This run uses the IHP SG13G2 PDK with a modified .lib file. The gates' delay, capacitance and power values were changed, so the results differ from those of the original IHP SG13G2. The other PDK files (.lef, .gds, wire RC) are unchanged.

--- config.mk ---
export PLATFORM = ihp-sg13g2
export DESIGN_NAME = uart_cmd_parser
export DESIGN_NICKNAME = d
export VERILOG_FILES = /design/src/rtl/uart_pkg.sv /design/src/rtl/uart_cmd_parser.sv
export SDC_FILE = /design/constraint.sdc
export NUM_CORES = 1
export LEC_CHECK = 0
export BUFFER_PORTS_ARGS = -buffer_cell sg13g2_buf_2
export CELL_PAD_IN_SITES_DETAIL_PLACEMENT = 1
export CELL_PAD_IN_SITES_GLOBAL_PLACEMENT = 2
export CORE_MARGIN = 18
export CORE_UTILIZATION = 37
export DETAILED_ROUTE_END_ITERATION = 7
export LIB_FILES = /design/modified/sg13g2_stdcell_typ_1p20V_25C.lib
export PLACE_DENSITY = 0.83
export SETUP_SLACK_MARGIN = 0.2
export SYNTH_ARGS = -nofsm -noshare
export SYNTH_HDL_FRONTEND = slang
export SYNTH_SLANG_ARGS = --single-unit
--- constraint.sdc ---
create_clock -name clk -period 5.45 [get_ports clk]
set_input_delay 0.8175 -clock clk [delete_from_list [all_inputs] [get_ports clk]]
set_output_delay 0.8175 -clock clk [all_outputs]
set_load 0.05 [all_outputs]
--- src/rtl/uart_pkg.sv ---
// Shared constants for the UART command-frame parser: header bytes, frame
// length, FSM state encoding and the inter-byte timeout limit helper.
package uart_pkg;

  localparam logic [7:0] HDR0      = 8'h55;
  localparam logic [7:0] HDR1      = 8'hAA;
  localparam int         FRAME_LEN = 7;
  localparam int         TO_W      = 24;

  typedef enum logic [2:0] {
    ST_HUNT0 = 3'd0,
    ST_HUNT1 = 3'd1,
    ST_CMD   = 3'd2,
    ST_ADDR  = 3'd3,
    ST_DATH  = 3'd4,
    ST_DATL  = 3'd5,
    ST_CHK   = 3'd6
  } state_t;

  // Last counter value that is still inside the allowed inter-byte gap.
  function automatic logic [TO_W-1:0] calc_to_max(input int clk_freq, input int bps,
                                                  input int bits);
    return TO_W'((clk_freq / bps) * bits - 1);
  endfunction

endpackage

--- src/rtl/uart_cmd_parser.sv ---
// Parses 55 AA CMD ADDR DATA_H DATA_L CHK frames from a UART receiver, checks the
// additive checksum and aborts a frame when the line stalls between bytes.
//
// state | meaning
// HUNT0 | idle, waiting for header byte 0x55
// HUNT1 | 0x55 seen, waiting for 0xAA
// CMD   | next byte is the command
// ADDR  | next byte is the address
// DATH  | next byte is data high
// DATL  | next byte is data low
// CHK   | next byte is the checksum
module uart_cmd_parser
  import uart_pkg::*;
#(
  parameter int CLK_FREQ     = 50_000_000,
  parameter int UART_BPS     = 115200,
  parameter int TIMEOUT_BITS = 20
) (
  input  logic        clk,
  input  logic        rst,
  input  logic [7:0]  rx_data,
  input  logic        rx_done,
  output logic        cmd_valid,
  output logic [7:0]  cmd,
  output logic [7:0]  addr,
  output logic [15:0] data,
  output logic        chk_err,
  output logic        timeout_err
);

  localparam logic [TO_W-1:0] TO_MAX = calc_to_max(CLK_FREQ, UART_BPS, TIMEOUT_BITS);

  state_t          state_q, state_d;
  logic            rx_done_q;
  logic            armed_q, armed_d;
  logic [7:0]      sum_q, sum_d;
  logic [TO_W-1:0] to_cnt_q, to_cnt_d;
  logic [7:0]      sh_cmd_q, sh_cmd_d;
  logic [7:0]      sh_addr_q, sh_addr_d;
  logic [7:0]      sh_dath_q, sh_dath_d;
  logic [7:0]      sh_datl_q, sh_datl_d;
  logic [7:0]      cmd_q, cmd_d;
  logic [7:0]      addr_q, addr_d;
  logic [15:0]     data_q, data_d;
  logic            cmd_valid_q, cmd_valid_d;
  logic            chk_err_q, chk_err_d;
  logic            timeout_err_q, timeout_err_d;
  logic            byte_stb;
  logic            timeout_hit;

  // armed_q stays low until rx_done has been seen low, so a level already high
  // when reset releases is not mistaken for a fresh byte.
  assign armed_d     = armed_q | ~rx_done;
  assign byte_stb    = rx_done & ~rx_done_q & armed_q;
  assign timeout_hit = (to_cnt_q == TO_MAX) & ~byte_stb & (state_q != ST_HUNT0);

  always_comb begin
    state_d       = state_q;
    sum_d         = sum_q;
    sh_cmd_d      = sh_cmd_q;
    sh_addr_d     = sh_addr_q;
    sh_dath_d     = sh_dath_q;
    sh_datl_d     = sh_datl_q;
    cmd_d         = cmd_q;
    addr_d        = addr_q;
    data_d        = data_q;
    cmd_valid_d   = 1'b0;
    chk_err_d     = 1'b0;
    timeout_err_d = 1'b0;

    if (byte_stb || timeout_hit || (state_q == ST_HUNT0)) begin
      to_cnt_d = '0;
    end else begin
      to_cnt_d = to_cnt_q + {{(TO_W-1){1'b0}}, 1'b1};
    end

    if (timeout_hit) begin
      state_d       = ST_HUNT0;
      timeout_err_d = 1'b1;
      sum_d         = '0;
      sh_cmd_d      = '0;
      sh_addr_d     = '0;
      sh_dath_d     = '0;
      sh_datl_d     = '0;
    end else if (byte_stb) begin
      case (state_q)
        ST_HUNT0: begin
          if (rx_data == HDR0) state_d = ST_HUNT1;
        end
        ST_HUNT1: begin
          if (rx_data == HDR1) begin
            state_d = ST_CMD;
            sum_d   = '0;
          end else if (rx_data != HDR0) begin
            state_d = ST_HUNT0;
          end
        end
        ST_CMD: begin
          sh_cmd_d = rx_data;
          sum_d    = sum_q + rx_data;
          state_d  = ST_ADDR;
        end
        ST_ADDR: begin
          sh_addr_d = rx_data;
          sum_d     = sum_q + rx_data;
          state_d   = ST_DATH;
        end
        ST_DATH: begin
          sh_dath_d = rx_data;
          sum_d     = sum_q + rx_data;
          state_d   = ST_DATL;
        end
        ST_DATL: begin
          sh_datl_d = rx_data;
          sum_d     = sum_q + rx_data;
          state_d   = ST_CHK;
        end
        ST_CHK: begin
          if (rx_data == sum_q) begin
            cmd_d       = sh_cmd_q;
            addr_d      = sh_addr_q;
            data_d      = {sh_dath_q, sh_datl_q};
            cmd_valid_d = 1'b1;
          end else begin
            chk_err_d = 1'b1;
          end
          state_d = ST_HUNT0;
        end
        default: state_d = ST_HUNT0;
      endcase
    end
  end

  always_ff @(posedge clk or posedge rst) begin
    if (rst) begin
      state_q       <= ST_HUNT0;
      rx_done_q     <= 1'b0;
      armed_q       <= 1'b0;
      sum_q         <= '0;
      to_cnt_q      <= '0;
      sh_cmd_q      <= '0;
      sh_addr_q     <= '0;
      sh_dath_q     <= '0;
      sh_datl_q     <= '0;
      cmd_q         <= '0;
      addr_q        <= '0;
      data_q        <= '0;
      cmd_valid_q   <= 1'b0;
      chk_err_q     <= 1'b0;
      timeout_err_q <= 1'b0;
    end else begin
      state_q       <= state_d;
      rx_done_q     <= rx_done;
      armed_q       <= armed_d;
      sum_q         <= sum_d;
      to_cnt_q      <= to_cnt_d;
      sh_cmd_q      <= sh_cmd_d;
      sh_addr_q     <= sh_addr_d;
      sh_dath_q     <= sh_dath_d;
      sh_datl_q     <= sh_datl_d;
      cmd_q         <= cmd_d;
      addr_q        <= addr_d;
      data_q        <= data_d;
      cmd_valid_q   <= cmd_valid_d;
      chk_err_q     <= chk_err_d;
      timeout_err_q <= timeout_err_d;
    end
  end

  assign cmd         = cmd_q;
  assign addr        = addr_q;
  assign data        = data_q;
  assign cmd_valid   = cmd_valid_q;
  assign chk_err     = chk_err_q;
  assign timeout_err = timeout_err_q;

endmodule

--- ihp-sg13g2_excerpts/config.mk ---
# From ihp-sg13g2/config.mk (excerpt)
# The design's config.mk overrides what is set with ?=.
export DONT_USE_CELLS += \
sg13g2_lgcp_1 \
sg13g2_sighold \
sg13g2_slgcp_1 \
sg13g2_dfrbp_2
export IO_PLACER_V ?= Metal2
export IO_PLACER_H ?= Metal3
export CORE_MARGIN ?= 17.5
export PLACE_DENSITY ?= 0.65
export MIN_ROUTING_LAYER    ?= Metal2
export MAX_ROUTING_LAYER    ?= Metal5
--- ihp-sg13g2_excerpts/tech.lef ---
# From ihp-sg13g2/lef/sg13g2_tech.lef (excerpt)
LAYER Metal2
  TYPE ROUTING ;
  DIRECTION VERTICAL ;
  PITCH 0.48 ;
  WIDTH 0.20 ;
END Metal2
LAYER Metal3
  TYPE ROUTING ;
  DIRECTION HORIZONTAL ;
  PITCH 0.42 ;
  WIDTH 0.20 ;
END Metal3
LAYER Metal4
  TYPE ROUTING ;
  DIRECTION VERTICAL ;
  PITCH 0.48 ;
  WIDTH 0.20 ;
END Metal4
LAYER Metal5
  TYPE ROUTING ;
  DIRECTION HORIZONTAL ;
  PITCH 0.42 ;
  WIDTH 0.20 ;
END Metal5
# From ihp-sg13g2/lef/sg13g2_stdcell.lef (excerpt)
SITE CoreSite
  CLASS CORE ;
  SIZE 0.48 BY 3.78 ;
END CoreSite
--- ihp-sg13g2_excerpts/setRC.tcl ---
# From ihp-sg13g2/setRC.tcl (excerpt)
# kohm/um and pF/um, for estimates until the routed wires are extracted.
set_layer_rc -layer Metal2 -resistance 2.53519E-03 -capacitance 1.69121E-04
set_layer_rc -layer Metal3 -resistance 1.54329E-03 -capacitance 1.82832E-04
set_layer_rc -layer Metal4 -resistance 6.31424E-04 -capacitance 1.66454E-04
set_layer_rc -layer Metal5 -resistance 6.84051E-04 -capacitance 8.57431E-05
set_wire_rc -signal -resistance 2.07259E-03 -capacitance 1.73072E-04
set_wire_rc -clock -resistance 2.48603E-03 -capacitance 1.44812E-04
--- ihp-sg13g2_excerpts/modified/cells.lib ---
/* modified .lib: these are not the original PDK's values */
/* Excerpt of the modified library that the flow read. Cells: for some kinds of gate, the type with
   the most instances after synthesis (run 1). Some cells of the worst setup path after synthesis
   (run 1) are included. Delay tables are given for some arcs of that path, cut to the rows and
   columns near its slews and loads. Where several tables fit an arc's edges, the slowest sets its
   delay; tables that set no delay on this path are left out. Further tables are examples, with
   their first few index points only. Other cells, attributes and tables are omitted. */
/* /design/modified/sg13g2_stdcell_typ_1p20V_25C.lib (modified) */
library (sg13g2_stdcell_typ_1p20V_25C) {
  delay_model : table_lookup;
  capacitive_load_unit (1,pf);
  leakage_power_unit : "1pW";
  time_unit : "1ns";
  voltage_unit : "1V";
  input_threshold_pct_fall : 50;
  input_threshold_pct_rise : 50;
  nom_voltage : 1.2;
  output_threshold_pct_fall : 50;
  output_threshold_pct_rise : 50;
  slew_lower_threshold_pct_fall : 20;
  slew_lower_threshold_pct_rise : 20;
  slew_upper_threshold_pct_fall : 80;
  slew_upper_threshold_pct_rise : 80;
  power_lut_template (POWER_7x7ds1) {
    variable_1 : input_transition_time;
    variable_2 : total_output_net_capacitance;
  }
  lu_table_template (TIMING_DELAY_7x7ds1) {
    variable_1 : input_net_transition;
    variable_2 : total_output_net_capacitance;
  }
  power_lut_template (passive_POWER_7x1ds1) {
    variable_1 : input_transition_time;
  }
  cell (sg13g2_a21oi_1) {
    area : 9.072;
    cell_leakage_power : 310.233;
    pin (Y) {
      direction : "output";
      function : "!((A1*A2)+B1)";
    }
    pin (A1) {
      direction : "input";
      capacitance : 0.00349615;
    }
    pin (A2) {
      direction : "input";
      capacitance : 0.00353741;
    }
    pin (B1) {
      direction : "input";
      capacitance : 0.00333882;
    }
  }
  cell (sg13g2_a221oi_1) {
    area : 14.5152;
    pin (Y) {
      direction : "output";
      function : "!((A1*A2)+(B1*B2)+C1)";
      timing () {
        related_pin : "B2";
        timing_sense : negative_unate;
        timing_type : combinational;
        when : "(A1 * !A2 * B1 * !C1)";
        cell_rise (TIMING_DELAY_7x7ds1) {
          index_1 ("0.0186, 0.0966, 0.174");
          index_2 ("0.001, 0.0234, 0.039");
          values ( \
            "0.12773, 0.365211, 0.528542", \
            "0.162158, 0.401732, 0.565459", \
            "0.187412, 0.433566, 0.597492" \
          );
        }
      }
    }
    pin (A1) {
      direction : "input";
      capacitance : 0.0034412;
    }
    pin (A2) {
      direction : "input";
      capacitance : 0.00348287;
    }
    pin (B1) {
      direction : "input";
      capacitance : 0.00339245;
    }
    pin (B2) {
      direction : "input";
      capacitance : 0.00350388;
    }
    pin (C1) {
      direction : "input";
      capacitance : 0.00331284;
    }
  }
  cell (sg13g2_and2_1) {
    area : 9.072;
    cell_leakage_power : 316.503;
    pin (X) {
      direction : "output";
      function : "(A*B)";
    }
    pin (A) {
      direction : "input";
      capacitance : 0.00284767;
    }
    pin (B) {
      direction : "input";
      capacitance : 0.00284045;
    }
  }
  cell (sg13g2_and4_1) {
    area : 14.5152;
    pin (X) {
      direction : "output";
      function : "(A*B*C*D)";
      timing () {
        related_pin : "D";
        timing_sense : positive_unate;
        timing_type : combinational;
        cell_rise (TIMING_DELAY_7x7ds1) {
          index_1 ("0.0966, 0.174");
          index_2 ("0.001, 0.0234, 0.039");
          values ( \
            "0.199467, 0.298509, 0.352535", \
            "0.223895, 0.324182, 0.378195" \
          );
        }
      }
    }
    pin (A) {
      direction : "input";
      capacitance : 0.00265414;
    }
    pin (B) {
      direction : "input";
      capacitance : 0.00279528;
    }
    pin (C) {
      direction : "input";
      capacitance : 0.00279013;
    }
    pin (D) {
      direction : "input";
      capacitance : 0.00279905;
    }
  }
  cell (sg13g2_buf_2) {
    area : 9.072;
    cell_leakage_power : 339.489;
    pin (X) {
      direction : "output";
      function : "A";
      timing () {
        related_pin : "A";
        timing_sense : positive_unate;
        timing_type : combinational;
        cell_fall (TIMING_DELAY_7x7ds1) {
          index_1 ("0.0186, 0.0966, 0.174");
          index_2 ("0.001, 0.0468");
          values ( \
            "0.066542, 0.133599", \
            "0.106088, 0.174562", \
            "0.132088, 0.202639" \
          );
        }
      }
    }
    pin (A) {
      direction : "input";
      capacitance : 0.00254068;
    }
  }
  cell (sg13g2_dfrbpq_1) {
    area : 48.9888;
    cell_leakage_power : 1174.19;
    pin (Q) {
      direction : "output";
      function : "IQ";
      timing () {
        related_pin : "CLK";
        timing_sense : non_unate;
        timing_type : rising_edge;
        cell_rise (TIMING_DELAY_7x7ds1) {
          index_1 ("0.0186, 0.0966");
          index_2 ("0.001, 0.0234, 0.039");
          values ( \
            "0.256352, 0.363352, 0.43439", \
            "0.317968, 0.425911, 0.49714" \
          );
        }
      }
    }
    pin (CLK) {
      direction : "input";
      capacitance : 0.00376676;
      internal_power () {
        rise_power (passive_POWER_7x1ds1) {
          index_1 ("0.0186, 0.0966");
          values ( \
            "0.013698, 0.013219" \
          );
        }
      }
    }
    pin (D) {
      direction : "input";
      capacitance : 0.00193068;
    }
    pin (RESET_B) {
      direction : "input";
      capacitance : 0.00691786;
    }
    ff (IQ,IQN) {
      clear : "RESET_B'";
      clocked_on : "CLK";
      next_state : "D";
    }
  }
  cell (sg13g2_inv_1) {
    area : 5.4432;
    cell_leakage_power : 89.4645;
    pin (Y) {
      direction : "output";
      function : "!(A)";
      timing () {
        related_pin : "A";
        timing_sense : negative_unate;
        timing_type : combinational;
        cell_rise (TIMING_DELAY_7x7ds1) {
          index_1 ("0.0186, 0.0966");
          index_2 ("0.001, 0.0234, 0.039");
          values ( \
            "0.0339318, 0.14008, 0.211426", \
            "0.0657251, 0.210175, 0.284364" \
          );
        }
      }
    }
    pin (A) {
      direction : "input";
      capacitance : 0.00338359;
    }
  }
  cell (sg13g2_mux2_1) {
    area : 18.144;
    cell_leakage_power : 638.018;
    pin (X) {
      direction : "output";
      function : "(!S*A0)+(S*A1)";
      timing () {
        related_pin : "S";
        timing_sense : negative_unate;
        timing_type : combinational;
        when : "(A0 * !A1)";
        cell_rise (TIMING_DELAY_7x7ds1) {
          index_1 ("0.0186, 0.0966, 0.174");
          index_2 ("0.001, 0.0234, 0.039");
          values ( \
            "0.196455, 0.314167, 0.388428", \
            "0.253067, 0.370955, 0.44524", \
            "0.288274, 0.406118, 0.480269" \
          );
        }
      }
      internal_power () {
        related_pin : "S";
        rise_power (POWER_7x7ds1) {
          index_1 ("0.0186, 0.0966, 0.174");
          index_2 ("0.001, 0.0234");
          values ( \
            "0.00707988, 0.00737675", \
            "0.00700864, 0.00729045", \
            "0.0069843, 0.00721089" \
          );
        }
      }
    }
    pin (A0) {
      direction : "input";
      capacitance : 0.00347569;
    }
    pin (A1) {
      direction : "input";
      capacitance : 0.00360576;
    }
    pin (S) {
      direction : "input";
      capacitance : 0.00631289;
    }
  }
  cell (sg13g2_nand2_1) {
    area : 7.2576;
    cell_leakage_power : 110.494;
    pin (Y) {
      direction : "output";
      function : "!(A*B)";
      timing () {
        related_pin : "A";
        timing_sense : negative_unate;
        timing_type : combinational;
        cell_fall (TIMING_DELAY_7x7ds1) {
          index_1 ("0.0186, 0.0966, 0.174");
          index_2 ("0.001, 0.0234");
          values ( \
            "0.0494449, 0.203593", \
            "0.0868072, 0.271582", \
            "0.107867, 0.329965" \
          );
        }
      }
      internal_power () {
        related_pin : "B";
        rise_power (POWER_7x7ds1) {
          index_1 ("0.0186, 0.0966, 0.174");
          index_2 ("0.001, 0.0234");
          values ( \
            "0.00172634, 0.00185691", \
            "0.00159133, 0.00173643", \
            "0.00169429, 0.00168186" \
          );
        }
      }
    }
    pin (A) {
      direction : "input";
      capacitance : 0.00357855;
    }
    pin (B) {
      direction : "input";
      capacitance : 0.00369287;
    }
  }
  cell (sg13g2_nor2_1) {
    area : 7.2576;
    cell_leakage_power : 128.531;
    pin (Y) {
      direction : "output";
      function : "!(A+B)";
      timing () {
        related_pin : "A";
        timing_sense : negative_unate;
        timing_type : combinational;
        cell_rise (TIMING_DELAY_7x7ds1) {
          index_1 ("0.0186, 0.0966, 0.174");
          index_2 ("0.001, 0.0234");
          values ( \
            "0.0427869, 0.176375", \
            "0.0669228, 0.208121", \
            "0.0800374, 0.23582" \
          );
        }
      }
    }
    pin (A) {
      direction : "input";
      capacitance : 0.00380085;
    }
    pin (B) {
      direction : "input";
      capacitance : 0.00364882;
    }
  }
  cell (sg13g2_o21ai_1) {
    area : 9.072;
    cell_leakage_power : 184.894;
    pin (Y) {
      direction : "output";
      function : "!((A1+A2)*B1)";
      timing () {
        related_pin : "A1";
        timing_sense : negative_unate;
        timing_type : combinational;
        cell_rise (TIMING_DELAY_7x7ds1) {
          index_1 ("0.0186, 0.0966");
          index_2 ("0.001, 0.0234");
          values ( \
            "0.102267, 0.342149", \
            "0.145883, 0.391729" \
          );
        }
      }
    }
    pin (A1) {
      direction : "input";
      capacitance : 0.00370871;
    }
    pin (A2) {
      direction : "input";
      capacitance : 0.00367466;
    }
    pin (B1) {
      direction : "input";
      capacitance : 0.00353059;
    }
  }
  cell (sg13g2_or2_1) {
    area : 9.072;
    cell_leakage_power : 301.025;
    pin (X) {
      direction : "output";
      function : "(A+B)";
      timing () {
        related_pin : "A";
        timing_sense : positive_unate;
        timing_type : combinational;
        cell_fall (TIMING_DELAY_7x7ds1) {
          index_1 ("0.0186, 0.0966");
          index_2 ("0.001, 0.0234");
          values ( \
            "0.0955101, 0.162097", \
            "0.125751, 0.193185" \
          );
        }
      }
    }
    pin (A) {
      direction : "input";
      capacitance : 0.00261688;
    }
    pin (B) {
      direction : "input";
      capacitance : 0.00243495;
    }
  }
  cell (sg13g2_xnor2_1) {
    area : 14.5152;
    cell_leakage_power : 381.743;
    pin (Y) {
      direction : "output";
      function : "!(A^B)";
      timing () {
        related_pin : "A";
        timing_sense : non_unate;
        timing_type : combinational;
        cell_rise (TIMING_DELAY_7x7ds1) {
          index_1 ("0.0186, 0.0966, 0.174");
          index_2 ("0.001, 0.0234");
          values ( \
            "0.0750666, 0.257253", \
            "0.113074, 0.301645", \
            "0.136685, 0.339986" \
          );
        }
      }
    }
    pin (A) {
      direction : "input";
      capacitance : 0.00573423;
    }
    pin (B) {
      direction : "input";
      capacitance : 0.00519008;
    }
  }
}
The following results are with the modified .lib, not the original.
; ---- Word-level counts from Yosys, hierarchy flattened
; Cells that the tools add are included.
[totals]
ff_bits = 104
latch_bits = 0
mem_bits_rw = 0
romBits = 0
in_bits = 11
output_inout_bits = 35
mem_count = 0
[classes]
addsub = 2
n_mul = 0
div_mod_pow = 0
magnitude_cmp = 0
eq_ne = 14
shifts = 0
muxes = 32
n_bitwise = 9
n_reduce_logical = 18
[op_table]
columns = cell, n
row1 = two-way mux 8 bit, 15
row2 = adder 24 x 1 -> 24 bit (second input constant), 1
row3 = == test 24 x 14 -> 1 bit (second input constant), 1
row4 = two-way mux 24 bit, 1
row5 = one-hot mux 3 bit (6 select lines), 1
row6 = one-hot mux 8 bit (2 select lines), 1
row7 = two-way mux 3 bit, 5
row8 = nonzero test 2 bit, 5
row9 = == test 3 bit (second input constant), 3
row10 = two-way mux 1 bit, 9
row11 = adder 8 bit, 1
row12 = == test 8 x 7 -> 1 bit (second input constant), 1
row13 = == test 8 bit, 1
row14 = == test 8 bit (second input constant), 1
row15 = inequality test 8 x 7 -> 1 bit (second input constant), 1
row16 = AND reduction 2 bit, 4
row17 = == test 3 x 2 -> 1 bit (second input constant), 2
row18 = AND reduction 3 bit, 2
row19 = nonzero test 3 bit, 2
row20 = bitwise AND 1 bit, 4
row21 = inequality test 4 bit (second input constant), 1
row22 = inverter 1 bit, 4
row23 = AND reduction 4 bit, 1
row24 = OR reduction 4 bit, 1
row25 = other kinds (6), 7

; ---- Longest topological paths before layout
; Gate-level depths: netlist (run 1).
[depth]
word_depth = 9
depth_mapped = 9

; ---- Worst setup path before layout (run 1)
; OpenSTA, ideal clock, no wires.
[synth_timing]
path_type = in2reg
startpoint = input rx_data[6]
endpoint = register addr_q[0] (netlist: addr[0])
setup_ns = 0.219
arrival_ns = 2.120
required_ns = 5.231
path_slack_ns = 3.111
cell_stages = 9
cell_sequence = buf_2 > or2_1 > buf_2 > a221oi_1 > and4_1 > nand2_1 > buf_4 > buf_4 > mux2_1
[synth_between]
elab_chain_len = 2
[synth_lines]
columns = element, line
row1 = start: declaration, uart_cmd_parser.sv:21  ; input logic [7:0] rx_data,
row2 = == test 8 bit, uart_cmd_parser.sv:119  ; if (rx_data == sum_q) begin
row3 = AND reduction 4 bit (no line), n/a
row4 = end signal: assignment, uart_cmd_parser.sv:162  ; addr_q <= addr_d;
row5 = end: declaration, uart_cmd_parser.sv:43  ; logic [7:0] addr_q, addr_d;
; No other way between the ends.
; A chain may end at the register's enable or synchronous reset.

; ---- Final worst setup path (run 1)
[layout_timing]
startpoint = input rx_data[3]
endpoint = register cmd_q[0] (netlist: cmd[0])
[layout_between]
elab_chain_len = 2
[layout_lines]
columns = element, line
row1 = == test 8 bit, uart_cmd_parser.sv:119
row2 = AND reduction 4 bit (no line), n/a
row3 = end signal: assignment, uart_cmd_parser.sv:161  ; cmd_q <= cmd_d;
row4 = end: declaration, uart_cmd_parser.sv:42  ; logic [7:0] cmd_q, cmd_d;
; No other way between the ends.

; ---- Use of the excerpt's cells after synthesis (run 1)
[synth_cells_by_type]
columns = cell_type, n, area_um2
row1 = dfrbpq_1, 104, 5094.8
row2 = nand2_1, 64, 464.5
row3 = a21oi_1, 39, 353.8
row4 = mux2_1, 33, 598.8
row5 = nor2_1, 33, 239.5
row6 = xnor2_1, 18, 261.3
row7 = buf_2, 16, 145.2
row8 = o21ai_1, 15, 136.1
row9 = and2_1, 10, 90.7
row10 = or2_1, 7, 63.5
row11 = inv_1, 6, 32.7
row12 = a221oi_1, 3, 43.5
row13 = and4_1, 2, 29.0
row14 = other types (21), 138, 1558.5
row15 = total, 488, 9111.9

; ---- Slew, load and delay along the worst setup path after synthesis (run 1)
; OpenSTA, ideal clock, no wires.
[synth_path_start]
path_type = in2reg
input_arrival_ns = 0.8175
[synth_arcs]
columns = cell_type, arc, edge_in_out, input_transition_ns, load_cap_pF, cell_delay_ns, t_out_ns
row1 = buf_2, A to X, fall to fall, 0.0000, 0.0292, 0.0982, 0.9156
row2 = or2_1, A to X, fall to fall, 0.0612, 0.0025, 0.1165, 1.0322
row3 = buf_2, A to X, fall to fall, 0.0284, 0.0236, 0.1046, 1.1368
row4 = a221oi_1, B2 to Y, fall to rise, 0.0530, 0.0029, 0.1627, 1.2994
row5 = and4_1, D to X, rise to rise, 0.1319, 0.0074, 0.2390, 1.5384
row6 = nand2_1, A to Y, rise to fall, 0.0672, 0.0034, 0.0916, 1.6300
row7 = buf_4, A to X, fall to fall, 0.0674, 0.0385, 0.1222, 1.7522
row8 = buf_4, A to X, fall to fall, 0.0490, 0.0626, 0.1307, 1.8830
row9 = mux2_1, S to X, fall to rise, 0.0672, 0.0019, 0.2366, 2.1195
[synth_path_end]
arrival_ns = 2.1195
required_ns = 5.2306
path_slack_ns = 3.1110

The following results are with the modified .lib, not the original.
==> flow_summary.toml, run 1 <==
[timing]
drv_fanout = 1
rsz0062_at_grt = "false"
setup_viol = 0
hold_viol = 0
clock.fmax_mhz = 328
finalMaxSlewViolations = 0
worstMarginPinSlew_ns = 0.593
setup_tns_ns = 0
timing.final.crit_share_pct = 55.9
skew_ns = 0.00432
fin_crit_ns = 3.04
maxSlewHeadroom_pct = 76.4

[clock_network]
cts-root-buf = "buf_8"
cts-resized-gates = 0
clk_pin_slew_ns = 0.03
cts_inserted_buffers = 17
cts_setup_buffers = 0
ctsHoldBuffers = 0
clkSinkCount = 104
insertion_delay_ns = 0.32
clockBufferDepth = 2
h-tree-depth = 4
cts_tree = "done"

[cells_and_area]
final_cell_mix = "dfrbpq_1, nand2_1, buf_1"
nets = 571
n_antenna_cell = 0
fin_util_pct = 42.4
area_growth_pct = 12.8
fin_cells = 566
fillers = 1621
final_common_cell = "dfrbpq_1"
drive_above_1_share_pct = 14.5
stdcell_area_mm2 = 0.0103

[synthesis]
synth_nets = 499
yosysWarnings = 1
postSynthAreaPerCell_um2 = 18.7
ys_ff_latch = 104
synth_seq_area_share_pct = 55.9
synth_area_mm2 = 0.00911
synth.distinct_cells = 34
synthCells = 488

[power_and_ir_drop]
ir_drop_mv = 2.85
power_leakage_nw = 2270
finalPower_mw = 2.29
power_density_mw_per_mm2 = 222

[place]
dpl-instance-area_mm2 = 0.00941
dp_cells = 541
dp_hpwl_um = 12400
portBuffers = 45
gp_congestion = 0.458

[grt]
grt_first_pass_wirelength_um = 26100
grt_pass1_vias = 3839
grt_overflow = 0
grtUsageTotal_pct = 6.11
grt_max_degree = 17
antenna_found_initial = 0

[floorplan]
design.core.area_mm2 = 0.0243
die-area_mm2 = 0.0372
pin_count = 46
initial_core_util_pct = 37.6
nWellTaps = 0
num_rows = 41
fp.dieW_um = 193
die_h_um = 193

[routing]
first_pass_iters = 4
antenna_left = 0
drt-initial-drc-count = 150
vias = 3582
via_per_inst = 6.33
drc = 0
routed_wirelength_um = 16100
wl_per_cell_um = 28.5

[setup_path]
endpoint_kind = "register"
arrival_ns = 3.16
worst_setup_path_start_kind = "primary input"
critPathKind = "in2reg"
crit_fanout = 8
reg2regPathDepth = 7
cp.required_ns = 5.56

[hold_path]
hold_class = "reg2reg"
hold_depth = 1

[run_status]
violations = "fanout limit"
status = "complete, but fails checks"

[flow_run]
max_cap_violations = 0
logic make-up (layout without fill, tap and decap cells):
| logic type | after synthesis | in the layout | synth area share [%] |
|---|---|---|---|
| AND/OR/NAND/NOR | 202 | 202 | 19.2 |
| flip-flops | 104 | 104 | 55.9 |
| multiplexers | 33 | 33 | 6.57 |
| buffers and inverters | 47 | 125 | 5.44 |
| XOR/XNOR | 32 | 32 | 5.10 |
| AO/OA/AOI/OAI | 70 | 70 | 7.75 |
worst max-delay path: stages:
cell      delay (ns)
buf_2           0.07
buf_1           0.21
and2_1          0.20
o21ai_1         0.11
a221oi_1        0.13
and4_1          0.26
nand2_1         0.44
buf_1           0.34
buf_1           0.27
mux2_1          0.31
report_power, final:
part	switching [mW]	internal, mW	total (mW)
combinational	0.0827	0.0570	0.140
sequential	0.0318	1.35	1.38
clock	0.242	0.517	0.762
total	0.357	1.93	2.29
final timing paths:
kind                                       start                     to  slack [ns]
max reg2reg                 sum_q[4]$_DFFE_PP0P_     cmd[0]$_DFFE_PP0P_        2.72
max in group asynchronous                    rst   sum_q[7]$_DFFE_PP0P_        3.22
min reg2reg                to_cnt_q[0]$_DFF_PP0_  to_cnt_q[0]$_DFF_PP0_        0.48
max                                   rx_data[3]     cmd[0]$_DFFE_PP0P_        2.41
min in group asynchronous                    rst    addr[2]$_DFFE_PP0P_        0.91
min                        to_cnt_q[0]$_DFF_PP0_  to_cnt_q[0]$_DFF_PP0_        0.48
layer usage:
metal   part of all wire [%]  global-route usage, %  routed length [um]  up-vias
Metal5                     0                      0                   0        -
Metal4                   1.8                      0                 287        0
Metal3                    44                   9.48                7030       58
Metal2                    55                   15.6                8810     1655
Metal1                     -                      -                   -     1869
metrics by stage:
step                worst slack [ns]  hold slack [ns]
CTS                             2.40            0.490
detailed placement              2.05            0.473
global placement                2.16            0.461
finish                          2.41            0.484
floorplan                       2.06            0.440
global route                    2.19            0.506
cell usage after synthesis:
cell / count / area share, %
nor3_2: 1 / 0.18
a21o_2: 1 / 0.16
or2_1: 7 / 0.70
nor3_1: 8 / 0.80
buf_2: 16 / 1.6
inv_2: 2 / 0.16
buf_8: 7 / 1.8
a21oi_1: 39 / 3.9
o21ai_1: 15 / 1.5
a21o_1: 7 / 0.98
buf_1: 13 / 1.0
and4_2: 2 / 0.36
nor4_1: 6 / 0.72
nor2b_1: 5 / 0.50
nand2b_1: 38 / 3.8
a22oi_1: 1 / 0.12
a21oi_2: 4 / 0.64
and4_1: 2 / 0.32
and3_1: 4 / 0.56
nand3b_1: 4 / 0.56
nand3_1: 6 / 0.60
dfrbpq_1: 104 / 56
or3_1: 1 / 0.14
nor2_1: 33 / 2.6
nand4_1: 10 / 1.2
xnor2_1: 18 / 2.9
mux2_1: 33 / 6.6
nor2_2: 1 / 0.12
buf_4: 3 / 0.48
and2_1: 10 / 1.0
a221oi_1: 3 / 0.48
inv_1: 6 / 0.36
xor2_1: 14 / 2.2
nand2_1: 64 / 5.1
state kept, by name (all words and copies together), names as in the netlist, 3 cells and up:
register	cells
to_cnt_q	24
data	16
addr	8
cmd	8
sh_addr_q	8
sh_cmd_q	8
sh_dath_q	8
sh_datl_q	8
sum_q	8
state_q	3
area by class of cell:
| type | count | area [um^2] | area share [%] |
|---|---|---|---|
| sequential | 104 | 5090 | 49.6 |
| multi-input combinational | 337 | 3520 | 34.3 |
| clock buffer | 25 | 865 | 8.42 |
| timing repair buffer | 92 | 749 | 7.29 |
| inverter | 8 | 49.0 | 0.477 |
No activity file was read; power rests on OpenSTA's default activity.
==> run 2: changes to the inputs <==
CORE_UTILIZATION = 41   (was 37)
PLACE_DENSITY = 0.87   (was 0.83)
clock period = 2.86 ns   (was 5.45 ns; I/O delays follow)
The following results are with the modified .lib, not the original.
==> flow_summary.toml, run 2 (synthesized netlist as in run 1, its figures left out) <==
[cells_and_area]
largest-register = "to_cnt_q"
final_common_cell = "dfrbpq_1"
area_growth_pct = 13.4
drive_above_1_share_pct = 15.4
largest_reg_flops = 24
final_cell_mix = "dfrbpq_1, nand2_1, buf_2"
fin_cells = 570
n_antenna_cell = 0
nets = 575
stdcell_area_mm2 = 0.0103

[clock_network]
ctsHoldBuffers = 0
cts_setup_buffers = 0
clockBufferDepth = 2
cts-root-buf = "buf_8"
cts_inserted_buffers = 17
clkSinkCount = 104
h-tree-depth = 4
clk_pin_slew_ns = 0.03
cts_tree = "done"
cts-resized-gates = 0
insertion_delay_ns = 0.33

[timing]
finalMaxSlewViolations = 0
rsz0062_at_grt = "false"
timing.final.crit_share_pct = 80.5
fin_crit_ns = 2.30
skew_ns = 0.00738
maxSlewHeadroom_pct = 83.8
hold_viol = 0
whs_ns = 0.264
clock.fmax_mhz = 434
worstMarginPinSlew_ns = 0.405
setup_viol = 0
drv_fanout = 1
setup_tns_ns = 0

[routing]
via_per_inst = 6.25
first_pass_iters = 4
wl_per_cell_um = 28.3
drt-initial-drc-count = 203
antenna_left = 0
drc = 0
routed_wirelength_um = 16200
vias = 3562

[power_and_ir_drop]
power_leakage_nw = 1900
power_density_mw_per_mm2 = 422
ir_drop_mv = 7.63
finalPower_mw = 4.36

[floorplan]
initial_core_util_pct = 41.5
design.core.area_mm2 = 0.0219
nWellTaps = 0
pin_count = 46
die_h_um = 185
fp.dieW_um = 185
die-area_mm2 = 0.0343
num_rows = 39

[place]
dp_cells = 545
gp_congestion = 0.459
dp_hpwl_um = 12200
dpl-instance-area_mm2 = 0.00946
portBuffers = 45

[setup_path]
endpoint_kind = "register"
reg2regPathDepth = 7
arrival_ns = 2.42
crit_fanout = 6
worst_setup_path_start_kind = "register"
cp.required_ns = 2.98
critPathKind = "reg2reg"

[grt]
grt_first_pass_wirelength_um = 25600
grt_overflow = 0
grt_pass1_vias = 3880
grtUsageTotal_pct = 6.58
grt_max_degree = 17
antenna_found_initial = 0

[run_status]
status = "complete, but fails checks"
violations = "fanout limit"

[hold_path]
hold_depth = 1
hold_class = "in2reg"

[flow_run]
max_cap_violations = 0
-- run 2: cell types whose count changed in the layout (fill, tap and decap cells not counted), sizes merged --
cell	delta
buf	+4
-- run 2: routing by layer --
metal / GRT usage, % / wire length [um] / vias to the layer above
Metal5: 0 / 0 / -
Metal4: 0.315 / 373 / 0
Metal3: 9.88 / 6770 / 56
Metal2: 17.0 / 9010 / 1635
Metal1: - / - / 1871
-- run 2: cell type report --
class / instances / area, um^2
repair buffers: 96 / 787
inverters: 8 / 52.6
multi-input cells: 337 / 3530
fillers: 1416 / 11600
flip-flops and latches: 104 / 5090
clock buffers: 25 / 865
-- run 2: path summary, 6_finish.rpt --
kind	startpoint	endpoint	slack (ns)
setup / recovery	to_cnt_q[0]$_DFF_PP0_	to_cnt_q[23]$_DFF_PP0_	0.56
hold / removal	rx_done	rx_done_q$_DFF_PP0_	0.26
setup reg to reg	to_cnt_q[0]$_DFF_PP0_	to_cnt_q[23]$_DFF_PP0_	0.56
hold reg to reg	to_cnt_q[0]$_DFF_PP0_	to_cnt_q[0]$_DFF_PP0_	0.50
max in group asynchronous	rst	sh_dath_q[1]$_DFFE_PP0P_	1.56
min in group asynchronous	rst	to_cnt_q[0]$_DFF_PP0_	0.47
-- run 2: through the flow --
stage	util (%)	setup slack (ns)
floorplan	-	0.851
global placement	43.1	0.503
detailed placement	43.1	0.427
CTS	47.1	0.413
global route	47.1	0.343
finish	47.1	0.558
-- run 2: worst max-delay path, cell delays in order (launching register included) --
cell	delay (ns)
dfrbpq_1	0.36
and3_1	0.30
and4_1	0.33
and4_2	0.30
and4_2	0.27
nand3_1	0.24
xor2_1	0.23
nor2_2	0.07
-- run 2: where the power goes --
| part | switching [mW] | internal [mW] | total, mW |
|---|---|---|---|
| clock | 0.474 | 0.987 | 1.46 |
| sequential | 0.0587 | 2.58 | 2.63 |
| combinational | 0.158 | 0.109 | 0.267 |
==> run 3: changes to the inputs <==
CORE_UTILIZATION = 37   (was 41)
PLACE_DENSITY = 0.83   (was 0.87)
clock period = 2 ns   (was 2.86 ns; I/O delays follow)
The following results are with the modified .lib, not the original.
==> flow_summary.toml, run 3 (synthesized netlist as in run 1, its figures left out) <==
[setup_path]
critPathBufInv = 1
path_delay_family = "compound AO/OA/AOI/OAI gates"
endpoint_kind = "register"
critPathKind = "reg2reg"
worst_path_most_repeated_cell = "o21ai_1"
worst_setup_path_start_kind = "register"
reg2reg_setup_slack_ns = 0.08
reg2regPathDepth = 8
cp.required_ns = 2.09
rr_endpoint = "sum_q[4]$_DFFE_PP0P_"
crit_cells = 8
arrival_ns = 2.01
crit_fanout = 3
timing.rr.start = "sum_q[1]$_DFFE_PP0P_"
slowest_stage = "dfrbpq_2"
path_cells = "nand3_1 > buf_1 > a221oi_1 > a21oi_2 > xnor2_1 > o21ai_1 > nand2_1 > o21ai_1"
max_stage_delay_ns = 0.32

[power_and_ir_drop]
swShare_pct = 16.4
pwr-share-comb_pct = 7.8
clkPwrFrac_pct = 33.7
ir_drop_mv = 12.0
power_switching_mw = 1.05
p_int_mw = 5.37
power_leakage_nw = 2060
power_density_mw_per_mm2 = 562
seqPwrFrac_pct = 58.5

[timing]
worstMarginPinSlew_ns = 0.324
setup_viol = 0
maxSlewHeadroom_pct = 87.1
rsz0062_at_grt = "true"
hold_viol = 0
clock.fmax_mhz = 522
drv_fanout = 1
skew_ns = 0.00566
timing.final.crit_share_pct = 95.8
finalMaxSlewViolations = 0
fin_crit_ns = 1.92

[floorplan]
nWellTaps = 0
die_h_um = 193
num_rows = 41
design.core.area_mm2 = 0.0243
die-area_mm2 = 0.0372
pin_count = 46
fp.dieW_um = 193
initial_core_util_pct = 37.6

[grt]
grt_max_degree = 17
grt_first_pass_wirelength_um = 27000
grt_pass1_vias = 4117
grtUsageTotal_pct = 6.34
antenna_found_initial = 0
grt_overflow = 0

[routing]
vias = 3842
antenna_left = 0
drc = 0
drt-initial-drc-count = 149
first_pass_iters = 4
via_per_inst = 5.87
wl_per_cell_um = 27.0
routed_wirelength_um = 17700

[hold_path]
hold_end = "rx_done_q$_DFF_PP0_"
hold_class = "in2reg"
hold_depth = 1
min_from = "rx_done"

[clock_network]
clkSinkCount = 104
cts_tree = "done"
cts-root-buf = "buf_8"
clockBufferDepth = 2
insertion_delay_ns = 0.33
clk_pin_slew_ns = 0.04
h-tree-depth = 4
cts_inserted_buffers = 17

[cells_and_area]
final_common_cell = "buf_1"
fin_util_pct = 47.1
largest-register = "to_cnt_q"
n_antenna_cell = 0
multi_input_area_mm2 = 0.00363
nets = 652
seq_area_mm2 = 0.00513
area_growth_pct = 25.5
stdcell_area_mm2 = 0.0114
fillers = 1616
drive_above_1_share_pct = 25.4
final_cell_mix = "buf_1, dfrbpq_1, buf_2"
largest_reg_flops = 24

[place]
dp_hpwl_um = 12700
portBuffers = 45
gp_congestion = 0.464
dpl-instance-area_mm2 = 0.00977

[run_status]
violations = "fanout limit"
status = "complete, but fails checks"

[flow_run]
max_cap_violations = 0
run 3: cell types whose count changed in the layout (fill, tap and decap cells not counted), moves of 6 or more:
| cell | delta |
|---|---|
| buf_1 | +49 |
| dfrbpq_1 | -21 |
| dfrbpq_2 | +21 |
| buf_2 | +19 |
| nand2_1 | -8 |
| nand2_2 | +8 |
| buf_4 | +6 |
run 3: power groups by stage:
| stage | Combinational (mW) | Sequential (mW) | Clock, mW |
|---|---|---|---|
| after floorplan | 0.363 | 3.76 | 0 |
| after global placement | 0.429 | 3.79 | 0 |
| after detailed placement | 0.441 | 3.79 | 0 |
| after CTS | 0.477 | 3.76 | 2.19 |
| after global routing | 0.549 | 3.77 | 2.27 |
| final | 0.503 | 3.76 | 2.16 |
run 3: worst max path at each step:
stage / start / end
finish: sum_q[1]$_DFFE_PP0P_ / sum_q[4]$_DFFE_PP0P_
global route: sum_q[0]$_DFFE_PP0P_ / sum_q[4]$_DFFE_PP0P_
CTS: to_cnt_q[12]$_DFF_PP0_ / sum_q[0]$_DFFE_PP0P_
detailed placement: to_cnt_q[11]$_DFF_PP0_ / to_cnt_q[23]$_DFF_PP0_
global placement: to_cnt_q[11]$_DFF_PP0_ / to_cnt_q[23]$_DFF_PP0_
floorplan: to_cnt_q[0]$_DFF_PP0_ / to_cnt_q[23]$_DFF_PP0_
run 3: final cells by class:
cell class / count / area share (%)
multi-input cells: 337 / 31.8
inverters: 8 / 0.492
repair buffers: 173 / 14.8
clock buffers: 32 / 8.01
flip-flops and latches: 104 / 44.9
run 3: timing repair:
item,4_1_cts,5_1_grt
setup buffers,25,18
setup endpoints to repair,63,94
resized for setup,33,52
pin swaps,16,14
hold buffers,0,0
run 3: through the flow:
stage / TNS, ns / total power, mW / hold WS, ns / setup slack [ns] / instances
floorplan: 0 / 4.12 / 0.353 / 0.0953 / 488
global placement: -0.0160 / 4.22 / 0.454 / -0.0160 / 579
detailed placement: -0.0471 / 4.23 / 0.461 / -0.0381 / 579
CTS: 0 / 6.43 / 0.114 / 0.160 / 636
global route: 0 / 6.59 / 0.110 / 0.00301 / 654
finish: 0 / 6.43 / 0.125 / 0.0847 / 654
run 3: routing by layer:
metal | share of wire (%) | vias up | routed length (um) | track usage, %
Metal1 | - | 2042 | - | -
Metal3 | 43 | 40 | 7570 | 9.95
Metal5 | 0 | - | 0 | 0
Metal2 | 56 | 1760 | 9860 | 15.8
Metal4 | 1.4 | 0 | 244 | 0.264
